--- config.mk ---
export PLATFORM = asap7
export DESIGN_NAME = alu_pipe_flat
export DESIGN_NICKNAME = d
export VERILOG_FILES = /design/src/rtl/alu_if.sv /design/src/rtl/alu_pipe.sv /design/src/flat_wrapper.sv
export SDC_FILE = /design/constraint.sdc
export NUM_CORES = 1
export LEC_CHECK = 0
export BUFFER_PORTS_ARGS = -buffer_cell BUFx2_ASAP7_75t_R
export CAP_MARGIN = 25
export CORE_UTILIZATION = 60
export CORNER = BC
export CTS_CLUSTER_SIZE = 40
export DETAILED_ROUTE_END_ITERATION = 8
export PLACE_DENSITY = 0.83
export RECOVER_POWER = 50
export SLEW_MARGIN = 10
export SYNTH_ARGS = -nofsm -noshare
export SYNTH_HDL_FRONTEND = slang
export SYNTH_SLANG_ARGS = --single-unit
--- constraint.sdc ---
# times in ps, capacitances in fF
create_clock -name clk -period 796 [get_ports clk]
set_input_delay 39.8 -clock clk [delete_from_list [all_inputs] [get_ports clk]]
set_output_delay 39.8 -clock clk [all_outputs]
set_load 2 [all_outputs]
--- src/rtl/alu_if.sv ---
// alu_if: operand/result handshake bundle for alu_pipe (master=upstream+downstream driver side, slave=alu)
interface alu_if #(parameter int BUS = 8);
  logic           in_valid;
  logic           in_ready;
  logic [BUS-1:0] a;
  logic [BUS-1:0] b;
  logic [3:0]     op_code;
  logic           out_valid;
  logic           out_ready;
  logic [BUS-1:0] y;
  logic [BUS-1:0] y_hi;
  logic           carry_out;
  logic           borrow;
  logic           overflow;
  logic           zero;
  logic           parity;
  logic           invalid_opcode;
  logic           busy;
  modport master (
    output in_valid, a, b, op_code, out_ready,
    input  in_ready, out_valid, y, y_hi, carry_out, borrow, overflow, zero, parity, invalid_opcode, busy
  );
  modport slave (
    input  in_valid, a, b, op_code, out_ready,
    output in_ready, out_valid, y, y_hi, carry_out, borrow, overflow, zero, parity, invalid_opcode, busy
  );
endinterface

--- src/rtl/alu_pipe.sv ---
// alu_pipe: registered ALU with shift-add MUL; clk/rst plus alu_if.slave s (in_valid/in_ready/a/b/op_code in, out_valid/out_ready/y/y_hi/flags/busy out)
module alu_pipe #(
  parameter int BUS = 8
) (
  input logic clk,
  input logic rst,
  alu_if.slave s
);
  localparam int CW = $clog2(BUS);
  localparam logic [CW-1:0] LAST = CW'(BUS - 1);
  localparam logic [0:0] IDLE = 1'b0;
  localparam logic [0:0] MUL  = 1'b1;
  logic [0:0]       state;
  logic [CW-1:0]    count;
  logic [BUS-1:0]   ma;
  logic [2*BUS-1:0] p;
  logic [2*BUS-1:0] p_next;
  logic [BUS:0]     step;
  logic             c_flag;
  logic             ov_r, co_r, bo_r, of_r, inv_r;
  logic [BUS-1:0]   y_r, yh_r;
  logic [3:0]       op;
  logic             acc, is_add, is_sub;
  logic [BUS-1:0]   bb, r_y;
  logic [BUS:0]     add_r, sub_r;
  logic             r_c, r_b, r_o;
  assign op      = s.op_code;
  assign acc     = s.in_valid && s.in_ready;
  assign is_add  = op == 4'd1 || op == 4'd2 || op == 4'd4;
  assign is_sub  = op == 4'd3 || op == 4'd5;
  assign bb      = (op == 4'd4 || op == 4'd5) ? BUS'(1) : s.b;
  assign add_r   = {1'b0, s.a} + {1'b0, bb} + {{BUS{1'b0}}, op == 4'd2 && c_flag};
  assign sub_r   = {1'b0, s.a} - {1'b0, bb};
  assign r_c     = is_add && add_r[BUS];
  assign r_b     = is_sub && sub_r[BUS];
  assign r_o     = is_add ? (s.a[BUS-1] == bb[BUS-1]) && (add_r[BUS-1] != s.a[BUS-1]) :
                   is_sub ? (s.a[BUS-1] != bb[BUS-1]) && (sub_r[BUS-1] != s.a[BUS-1]) : 1'b0;
  assign r_y     = is_add ? add_r[BUS-1:0] :
                   is_sub ? sub_r[BUS-1:0] :
                   op == 4'd6 ? s.a & s.b :
                   op == 4'd7 ? ~s.a :
                   op == 4'd8 ? {s.a[BUS-2:0], s.a[BUS-1]} :
                   op == 4'd9 ? {s.a[0], s.a[BUS-1:1]} : '0;
  // product register holds {partial_hi, remaining multiplier}; each step adds and shifts right
  assign step    = {1'b0, p[2*BUS-1:BUS]} + (p[0] ? {1'b0, ma} : '0);
  assign p_next  = {step, p[BUS-1:1]};
  assign s.in_ready       = state == IDLE && (!ov_r || s.out_ready);
  assign s.busy           = state == MUL;
  assign s.out_valid      = ov_r;
  assign s.y              = y_r;
  assign s.y_hi           = yh_r;
  assign s.carry_out      = co_r;
  assign s.borrow         = bo_r;
  assign s.overflow       = of_r;
  assign s.invalid_opcode = inv_r;
  assign s.zero           = ~|{yh_r, y_r};
  assign s.parity         = ^y_r;
  always_ff @(posedge clk) begin
    if (rst) begin
      state  <= IDLE;
      count  <= '0;
      ma     <= '0;
      p      <= '0;
      c_flag <= 1'b0;
      ov_r   <= 1'b0;
      y_r    <= '0;
      yh_r   <= '0;
      co_r   <= 1'b0;
      bo_r   <= 1'b0;
      of_r   <= 1'b0;
      inv_r  <= 1'b0;
    end else begin
      if (s.out_ready) ov_r <= 1'b0;
      if (acc && op == 4'd10) begin
        state <= MUL;
        count <= '0;
        ma    <= s.a;
        p     <= {{BUS{1'b0}}, s.b};
      end else if (acc) begin
        ov_r  <= 1'b1;
        y_r   <= r_y;
        yh_r  <= '0;
        co_r  <= r_c;
        bo_r  <= r_b;
        of_r  <= r_o;
        inv_r <= op == 4'd0 || op > 4'd11;
        if (is_add) c_flag <= r_c;
        else if (op == 4'd11) c_flag <= 1'b0;
      end else if (state == MUL) begin
        p     <= p_next;
        count <= count + 1'b1;
        if (count == LAST) begin
          state <= IDLE;
          ov_r  <= 1'b1;
          y_r   <= p_next[BUS-1:0];
          yh_r  <= p_next[2*BUS-1:BUS];
          co_r  <= 1'b0;
          bo_r  <= 1'b0;
          of_r  <= 1'b0;
          inv_r <= 1'b0;
        end
      end
    end
  end
endmodule

--- src/flat_wrapper.sv ---
// flat-port wrapper written by rule: the top's interface ports become plain ports
module alu_pipe_flat 
#(
  parameter int BUS = 8
)
  (clk, rst, s_in_valid, s_a, s_b, s_op_code, s_out_ready, s_in_ready, s_out_valid, s_y, s_y_hi, s_carry_out, s_borrow, s_overflow, s_zero, s_parity, s_invalid_opcode, s_busy);
  alu_if #(.BUS(BUS)) s_i ();
  input logic clk;
  input logic rst;
  input wire logic [$bits(s_i.in_valid)-1:0] s_in_valid;
  input wire logic [$bits(s_i.a)-1:0] s_a;
  input wire logic [$bits(s_i.b)-1:0] s_b;
  input wire logic [$bits(s_i.op_code)-1:0] s_op_code;
  input wire logic [$bits(s_i.out_ready)-1:0] s_out_ready;
  output wire logic [$bits(s_i.in_ready)-1:0] s_in_ready;
  output wire logic [$bits(s_i.out_valid)-1:0] s_out_valid;
  output wire logic [$bits(s_i.y)-1:0] s_y;
  output wire logic [$bits(s_i.y_hi)-1:0] s_y_hi;
  output wire logic [$bits(s_i.carry_out)-1:0] s_carry_out;
  output wire logic [$bits(s_i.borrow)-1:0] s_borrow;
  output wire logic [$bits(s_i.overflow)-1:0] s_overflow;
  output wire logic [$bits(s_i.zero)-1:0] s_zero;
  output wire logic [$bits(s_i.parity)-1:0] s_parity;
  output wire logic [$bits(s_i.invalid_opcode)-1:0] s_invalid_opcode;
  output wire logic [$bits(s_i.busy)-1:0] s_busy;
  assign s_i.in_valid = s_in_valid;
  assign s_i.a = s_a;
  assign s_i.b = s_b;
  assign s_i.op_code = s_op_code;
  assign s_i.out_ready = s_out_ready;
  assign s_in_ready = s_i.in_ready;
  assign s_out_valid = s_i.out_valid;
  assign s_y = s_i.y;
  assign s_y_hi = s_i.y_hi;
  assign s_carry_out = s_i.carry_out;
  assign s_borrow = s_i.borrow;
  assign s_overflow = s_i.overflow;
  assign s_zero = s_i.zero;
  assign s_parity = s_i.parity;
  assign s_invalid_opcode = s_i.invalid_opcode;
  assign s_busy = s_i.busy;
  alu_pipe #(.BUS(BUS)) u_core (.clk(clk), .rst(rst), .s(s_i));
endmodule
## After elaboration in Yosys (flattened, before gate mapping)

Index checks and enable logic that the tools add are counted.

- Add/subtract/negate cells: 5
- Bitwise logic cells: 5
- Eq/ne operators: 17
- Multiplexer cells: 36
- $lt $le $gt $ge: 1
- Reductions and logical operators: 28

Operator list:

| cell | count |
|---|---|
| 8-bit two-way mux | 17 |
| 1-bit two-way mux | 19 |
| 8-bit by 8-bit adder with 9-bit output | 2 |
| 4-bit by 3-bit equality test with 1-bit output (second input constant) | 4 |
| 4-bit equality test (second input constant) | 4 |
| 16-bit OR reduction | 1 |
| 9-bit by 1-bit adder with 9-bit output | 1 |
| 8-bit by 8-bit subtractor with 9-bit output | 1 |
| 8-bit AND | 1 |
| 4-bit by 2-bit equality test with 1-bit output (second input constant) | 2 |
| 1-bit logical AND | 8 |
| 8-bit inverter | 1 |
| 2-bit nonzero test | 4 |
| 8-bit XOR reduction | 1 |
| 1-bit logical OR | 6 |
| 3-bit AND reduction | 2 |
| 4-bit by 1-bit equality test with 1-bit output (second input constant) | 1 |
| 4-bit greater-than comparator (second input constant) | 1 |
| 4-bit zero test | 1 |
| 2-bit AND reduction | 2 |
| 3-bit by 1-bit adder with 3-bit output (second input constant) | 1 |
| 3-bit equality test (second input constant) | 1 |
| 1-bit != test | 3 |
| 1-bit inverter | 3 |
| other kinds (4) | 5 |

- Logic and storage cells: 105
- Register bits after elaboration: 50
- Input bits: 24
- Output and inout bits: 25

## Longest topological paths before layout

Gate-level depths: netlist of run 1.

- Depth after elaboration: 9
- Mapped depth: 15
- Depth with buffers taken out: 14

## Least setup slack after synthesis of run 1

Ideal clock, no wire load.

- Kind: flip-flop to flip-flop
- From: register u_core.p[0]
- To: register u_core.p[14]
- Library setup time: 15.3 ps
- Arrival time: 369.2 ps
- Stages on the path, launching flop included: 16
- Required time: 780.7 ps
- Slack: 411.5 ps
- Buffers on the path: 1
- Cells stage by stage: DFFHQNx1 BUFx2 OR2x2 FAx1 INVx1 OR2x2 MAJx2 OAI22x1 FAx1 FAx1 FAx1 XOR2x2 XNOR2x2 NOR2x1 AO21x1 AND3x1

- Word-level cells in the longest chain between the ends: 2

RTL lines:

| element | line | RTL |
|---|---|---|
| from (decl) | alu_pipe.sv:16 | `logic [2*BUS-1:0] p;` |
| from (signal assigned) | alu_pipe.sv:78 | `p <= {{BUS{1'b0}}, s.b};` |
| from (signal assigned) | alu_pipe.sv:90 | `p <= p_next;` |
| 8-bit two-way mux | alu_pipe.sv:45 | `assign step = {1'b0, p[2*BUS-1:BUS]} + (p[0] ? {1'b0, ma} : '0);` |
| 8-bit by 8-bit adder with 9-bit output | alu_pipe.sv:45 |  |

No other way between the ends.
A chain may end at the register's enable or synchronous reset.

## Worst setup path in the final report of run 1

- From: register u_core.state, in the netlist u_core.s.busy
- To: register u_core.p[7]

- Word-level cells in the longest chain between the ends: 6
- Elaborated cells on any way between the ends: 8
- Classes of those cells: 1 x eq/ne; 1 x mux; 1 x bitwise; 5 x reduce/logical

RTL lines:

| element | line | RTL |
|---|---|---|
| from (decl) | alu_pipe.sv:13 | `logic [0:0] state;` |
| from (signal assigned) | alu_pipe.sv:60 | `state <= IDLE;` |
| from (signal assigned) | alu_pipe.sv:75 | `state <= MUL;` |
| from (signal assigned) | alu_pipe.sv:93 | `state <= IDLE;` |
| 1-bit inverter | alu_pipe.sv:47 | `assign s.in_ready = state == IDLE && (!ov_r \|\| s.out_ready);` |
| 1-bit logical AND | alu_pipe.sv:47 |  |
| 1-bit logical AND | alu_pipe.sv:28 | `assign acc = s.in_valid && s.in_ready;` |
| 1-bit logical AND | alu_pipe.sv:74 | `if (acc && op == 4'd10) begin` |
| 2-bit != test (no line) or 2-bit nonzero test (tied branches) | n/a |  |
| 2-bit AND reduction (no line) | n/a |  |

Several ways; a longest one is shown, not always the timed one.

==> flow_metrics.env, run 1 <==
export IMPL_status="finished clean"
export IMPL_drv_slew=0
export IMPL_synth_seq_cells=50
export IMPL_hold_slack_ps=18.4
export IMPL_p_sw_share_pct=32.6
export IMPL_synthTopCellsByArea="DFFHQNx1 (24%), XNOR2x2 (5.9%), OA211x2 (4.7%)"
export IMPL_tightest_slew_ps=180
export IMPL_clock_latency_ps=43
export IMPL_synth_top_cell_area_share_pct=24.4
export IMPL_ant_nets=0
export IMPL_place_inst=573
export IMPL_grt_total_usage_pct=10.4
export IMPL_design_area_um2=63.1
export IMPL_hp_class="input port to flop"
export IMPL_dp_hpwl_um=974
export IMPL_period_share_pct=53.6
export IMPL_whs_path_depth=3
export IMPL_slew_headroom_pct=43.8
export IMPL_wire_per_inst_um=2.15
export IMPL_avgSynthCellArea_um2=0.123
export IMPL_io_pins=49
export IMPL_p_leak_nw=40.6
export IMPL_crit_type="flop to flop"
export IMPL_ir_drop_mv=1.64
export IMPL_grt_overflow=0
export IMPL_routed_wl_um=1250
export IMPL_port_buffers=48
export IMPL_ys_async_sr_fraction_pct=0
export IMPL_rsz0062_at_grt="no"
export IMPL_viasPerCell=7.97
export IMPL_holdBufCountCts=0
export IMPL_total_power_mw=0.225
export IMPL_grt_pass1_vias=4185
export IMPL_ys_types=44
export IMPL_drc_errors=0
export IMPL_nNetsFinal=539
export IMPL_post_cts_resized=0
export IMPL_clock_sinks=50
export IMPL_dieArea_um2=144
export IMPL_drive_gt1_share_pct=37.7
export IMPL_pwr_share_clk_pct=18.9
export IMPL_cts_path_max_buffers=2
export IMPL_min_period_ps=426
export IMPL_cts_htree_levels=2
export IMPL_die_h_um=12.0
export IMPL_cts_root_buf="BUFx2"
export IMPL_arrival_ps=463
export IMPL_cp_start_kind="flop"
export IMPL_yosysSeqAreaShare_pct=24.4
export IMPL_ys_warn_count=1
export IMPL_timing_final_ws_setup_ps=370
export IMPL_cellPowerDensity_nw_per_um2=3570
export IMPL_numCtsBuffers=5
export IMPL_final_hold_viol_count=0
export IMPL_grt_max_degree=32
export IMPL_firstDrtPassIters=4
export IMPL_synth_fp_nets=518
export IMPL_end_kind="flop"
export IMPL_clk_pin_slew_ps=32
export IMPL_antenna_cells=0
export IMPL_post_place_ws_ps=374
export IMPL_post_synth_top_area_cell="DFFHQNx1"
export IMPL_finalNonFillerCells=581
export IMPL_cp_max_fo=31
export IMPL_max_cap_violations=0
export IMPL_row_count=36
export IMPL_clock_skew_final_ps=4.36
export IMPL_place_area_um2=62.5
export IMPL_routed_via_count=4632
export IMPL_final_util_pct=65.3
export IMPL_synth_area_um2=59.8
export IMPL_worstRegToRegCells=7
export IMPL_cts_tree="done"
export IMPL_ys_flop_type="DFFHQNx1"
export IMPL_combPwrFrac_pct=36.2
export IMPL_core_um2=96.6
export IMPL_pwr_share_seq_pct=44.9
export IMPL_place_congestion=0.565
export IMPL_drtIter0Drc=141
export IMPL_post_cts_setup_buffer_count=0
export IMPL_syn_inst=487
export IMPL_p_switching_mw=0.0735
export IMPL_fmax_mhz=2350
export IMPL_chipWidth_um=12.0
export IMPL_start_util_pct=61.9
export IMPL_crit_required_ps=832
export IMPL_setup_viol=0
export IMPL_grt_pass1_wl_um=2010
export IMPL_internal_power_mw=0.152
export IMPL_areaGrowthSynthToFinish_pct=5.46
export IMPL_setup_tns_ps=0
-- synth_stat cells, types with 2 or more instances --
cell type / instances
BUFx6f: 2
MAJx2: 6
OR3x2: 2
AND3x1: 26
INVx2: 3
AO21x1: 23
XNOR2x2: 22
AND4x1: 8
AOI22x1: 2
NOR2x1: 29
AO222x2: 3
BUFx3: 3
OR3x1: 10
AOI21x1: 6
OA21x2: 20
OR5x1: 5
AO221x1: 10
OA22x2: 7
XOR2x2: 8
OR4x1: 7
OAI21x1: 4
BUFx2: 27
OA31x2: 6
DFFHQNx1: 50
FAx1: 7
AO22x1: 6
OA211x2: 24
OAI22x1: 4
NAND2x1: 29
AOI211x1: 5
XNOR2x1: 5
AO32x1: 22
INVx1: 54
OR2x2: 7
AND2x2: 26
-- critical path, stage by stage (launching register included) --
cell	delay (ps)
DFFHQNx1	116
INVx1	41
NOR2x1	21
NAND2x1	41
OR5x1	102
OA211x2	62
INVx1	7
OA211x2	19
-- final timing paths --
check	from	to	slack, ps
max reg2reg	u_core.s.busy$_SDFFE_PP0P_	u_core.p[7]$_SDFFE_PP0P_	370
min	s_out_ready	u_core.s.out_valid$_SDFF_PP0_	18
min reg2reg	u_core.s.overflow$_SDFFE_PP0P_	u_core.s.overflow$_SDFFE_PP0P_	48
max	u_core.s.busy$_SDFFE_PP0P_	u_core.p[7]$_SDFFE_PP0P_	370
-- power groups by stage --
stage / sequential [mW] / combinational, mW / clock, mW
final: 0.101 / 0.0815 / 0.0425
after global routing: 0.101 / 0.0841 / 0.0454
after floorplan: 0.104 / 0.0705 / 0
after CTS: 0.101 / 0.0810 / 0.0429
after global placement: 0.105 / 0.0801 / 0
after detailed placement: 0.105 / 0.0809 / 0
-- routing by layer --
layer | wire length (µm) | track usage (%) | vias to the layer above
M1 | - | - | 1761
M2 | 451 | 23.6 | 2505
M3 | 634 | 21.9 | 337
M4 | 131 | 2.04 | 29
M5 | 33 | 2.72 | 0
M6 | 0 | 0 | 0
M7 | 0 | 0 | -
-- registers in the layout, indices dropped and copies added, names as in the netlist --
signal / flops
u_core.p: 16
u_core.ma: 8
u_core.s.y: 8
u_core.s.y_hi: 8
u_core.count: 3
u_core.c_flag: 1
u_core.s.borrow: 1
u_core.s.busy: 1
u_core.s.carry_out: 1
u_core.s.invalid_opcode: 1
u_core.s.out_valid: 1
u_core.s.overflow: 1
-- cell usage in the layout (no fill, tap or decap), types with 10 or more instances in the layout --
cell type	n
AND2x2	26
INVx1	55
AO21x1	23
BUFx2	55
OA211x2	24
XNOR2x2	22
OR3x1	10
AND3x1	26
OA21x2	20
NAND2x1	29
NOR2x1	29
AO221x1	10
DFFHQNx1	50
AO32x1	22
-- area by class of cell --
class / instances / area [µm²]
Clock buffer: 7 / 0.510
Multi-Input combinational cell: 345 / 39.7
Timing Repair Buffer: 48 / 3.50
Clock inverter: 1 / 0.0729
Sequential cell: 50 / 14.6
Fill cell: 508 / 33.5
Inverter: 58 / 2.61
Tap cell: 72 / 2.10
-- logic make-up after synthesis --
group | count (synthesis) | synth area share (%)
buffers and inverters | 92 | 9.24
XOR/XNOR | 36 | 9.80
AO/OA/AOI/OAI | 144 | 29.8
flip-flops | 50 | 24.4
AND/OR/NAND/NOR | 152 | 23.1
adder cells (fa/ha/maj) | 13 | 3.71
No activity file was read; power rests on OpenSTA's default activity.
==> inputs of run 2 (changes only) <==
--- a/config.mk
+++ b/config.mk
@@ -7,11 +7,11 @@
 export LEC_CHECK = 0
 export BUFFER_PORTS_ARGS = -buffer_cell BUFx2_ASAP7_75t_R
 export CAP_MARGIN = 25
-export CORE_UTILIZATION = 60
+export CORE_UTILIZATION = 54
 export CORNER = BC
 export CTS_CLUSTER_SIZE = 40
 export DETAILED_ROUTE_END_ITERATION = 8
-export PLACE_DENSITY = 0.83
+export PLACE_DENSITY = 0.79
 export RECOVER_POWER = 50
 export SLEW_MARGIN = 10
 export SYNTH_ARGS = -nofsm -noshare
==> constraint.sdc (replaced) <==
# times in ps, capacitances in fF
create_clock -name clk -period 370 [get_ports clk]
set_input_delay 18.5 -clock clk [delete_from_list [all_inputs] [get_ports clk]]
set_output_delay 18.5 -clock clk [all_outputs]
set_load 2 [all_outputs]
==> run 2 against run 1 <==
Sequential power increased by 110%. Die area rose by 9.2%. Clock power rose to 3.2 times the previous value. Core utilization decreased by 5.3 points. Largest power group unchanged. Highest routed layer unchanged.
==> flow_metrics.env, run 2 (same netlist as run 1, synthesis figures left out) <==
export IMPL_crit_type="flop to flop"
export IMPL_cpMostUsedCell="FAx1"
export IMPL_final_hold_viol_count=0
export IMPL_row_count=38
export IMPL_combPwrFrac_pct=33.6
export IMPL_cts_path_max_buffers=2
export IMPL_max_cap_violations=0
export IMPL_setup_viol=0
export IMPL_antenna_cells=0
export IMPL_place_area_um2=63.1
export IMPL_cts_htree_levels=2
export IMPL_core_um2=107
export IMPL_end_kind="flop"
export IMPL_period_share_pct=95.2
export IMPL_fmax_mhz=2840
export IMPL_drtIter0Drc=159
export IMPL_cts_root_buf="BUFx2"
export IMPL_slowest_stage="DFFHQNx1"
export IMPL_chipWidth_um=12.5
export IMPL_grt_pass1_vias=4326
export IMPL_dieArea_um2=157
export IMPL_min_period_ps=352
export IMPL_drive_gt1_share_pct=38.7
export IMPL_r2r_slack_ps=18
export IMPL_numCtsBuffers=5
export IMPL_p_switching_mw=0.170
export IMPL_arrival_ps=388
export IMPL_hp_class="input port to flop"
export IMPL_place_inst=583
export IMPL_largest_reg_flops=16
export IMPL_routed_via_count=4751
export IMPL_slowest_delay_ps=50
export IMPL_finalNonFillerCells=593
export IMPL_ir_drop_mv=3.21
export IMPL_clock_skew_final_ps=5.61
export IMPL_internal_power_mw=0.360
export IMPL_post_cts_setup_buffer_count=0
export IMPL_pwr_share_seq_pct=40.8
export IMPL_hp_start="s_b[0]"
export IMPL_total_power_mw=0.531
export IMPL_pwr_share_clk_pct=25.6
export IMPL_grt_max_degree=31
export IMPL_cts_tree="done"
export IMPL_path_cells="OR3x1 > FAx1 > INVx1 > OR2x2 > MAJx2 > OAI22x1 > FAx1 > FAx1 > FAx1 > XOR2x2 > XNOR2x2 > NOR2x1 > AO21x1 > AND3x1"
export IMPL_areaGrowthSynthToFinish_pct=7.80
export IMPL_die_h_um=12.5
export IMPL_dp_hpwl_um=1010
export IMPL_port_buffers=48
export IMPL_startpoint="u_core.p[0]$_SDFFE_PP0P_"
export IMPL_tightest_slew_ps=138
export IMPL_cellPowerDensity_nw_per_um2=8230
export IMPL_drc_errors=0
export IMPL_grt_overflow=0
export IMPL_p_leak_nw=41.8
export IMPL_start_util_pct=55.6
export IMPL_grt_total_usage_pct=10.2
export IMPL_viasPerCell=8.01
export IMPL_ant_nets=0
export IMPL_crit_required_ps=405
export IMPL_io_pins=49
export IMPL_drv_slew=0
export IMPL_clock_latency_ps=45
export IMPL_reg2reg_from="u_core.p[0]$_SDFFE_PP0P_"
export IMPL_final_util_pct=60.0
export IMPL_place_congestion=0.560
export IMPL_endpoint="u_core.p[14]$_SDFFE_PP0P_"
export IMPL_status="finished clean"
export IMPL_timing_final_ws_setup_ps=17.8
export IMPL_setup_tns_ps=0
export IMPL_design_area_um2=64.5
export IMPL_nNetsFinal=547
export IMPL_firstDrtPassIters=4
export IMPL_rsz0062_at_grt="no"
export IMPL_regMostFlops="u_core.p"
export IMPL_cp_start_kind="flop"
export IMPL_worstRegToRegCells=14
export IMPL_wire_per_inst_um=2.21
export IMPL_grt_pass1_wl_um=2060
export IMPL_clk_pin_slew_ps=37
export IMPL_final_cell_mix="BUFx2 (57), INVx1 (55), DFFHQNx1 (50)"
export IMPL_clock_sinks=50
export IMPL_routed_wl_um=1310
export IMPL_slew_headroom_pct=56.9
export IMPL_p_sw_share_pct=32.1
export IMPL_hold_slack_ps=3.12
export IMPL_worst_r2r_endpoint="u_core.p[14]$_SDFFE_PP0P_"
export IMPL_post_place_ws_ps=20.1
export IMPL_cp_max_fo=4
export IMPL_final_common_cell="BUFx2"
-- run 2: how the worst min path moves through the flow --
stage / endpoint / cells after the start
floorplan: u_core.ma[0]$_SDFFE_PP0P_ / 1
global placement: u_core.s.out_valid$_SDFF_PP0_ / 3
detailed placement: u_core.s.out_valid$_SDFF_PP0_ / 3
CTS: u_core.p[0]$_SDFFE_PP0P_ / 3
global route: u_core.ma[0]$_SDFFE_PP0P_ / 2
finish: u_core.p[0]$_SDFFE_PP0P_ / 3
-- run 2: power by group through the flow --
stage	logic [mW]	registers (mW)	clock network [mW]
floorplan	0.152	0.223	0
CTS	0.178	0.216	0.136
detailed placement	0.177	0.224	0
finish	0.178	0.216	0.136
global route	0.184	0.217	0.142
global placement	0.175	0.224	0
-- run 2: cell type report --
| type | count | area, µm² |
|---|---|---|
| fill | 576 | 43.0 |
| multi-input combinational | 345 | 39.7 |
| sequential | 50 | 14.6 |
| timing repair buffer | 56 | 4.14 |
| inverter | 58 | 2.61 |
| tap | 76 | 2.22 |
| clock buffer | 6 | 0.802 |
| clock inverter | 2 | 0.423 |
-- run 2: repair_timing --
action / in CTS / in global routing
hold endpoints to repair: 2 / 0
gates resized for setup: 0 / 0
hold buffers: 2 / 0
endpoints found under the setup margin: 0 / 0
-- run 2: per-layer routing --
layer	global-route usage, %	vias to the layer above	wire [µm]
M1	-	1772	-
M2	23.3	2549	454
M3	21.3	395	645
M4	2.73	35	172
M5	2.29	0	36
M6	0	0	0
M7	0	-	0
-- run 2: critical path, delay by kind of cell, from the launching register on --
family / cells / cell delay (ps)
simple gates: 4 / 74
buf+inv: 1 / 12
fa+ha+maj: 5 / 124
xor+xnor: 2 / 57
compound gates: 2 / 26
flops: 1 / 50
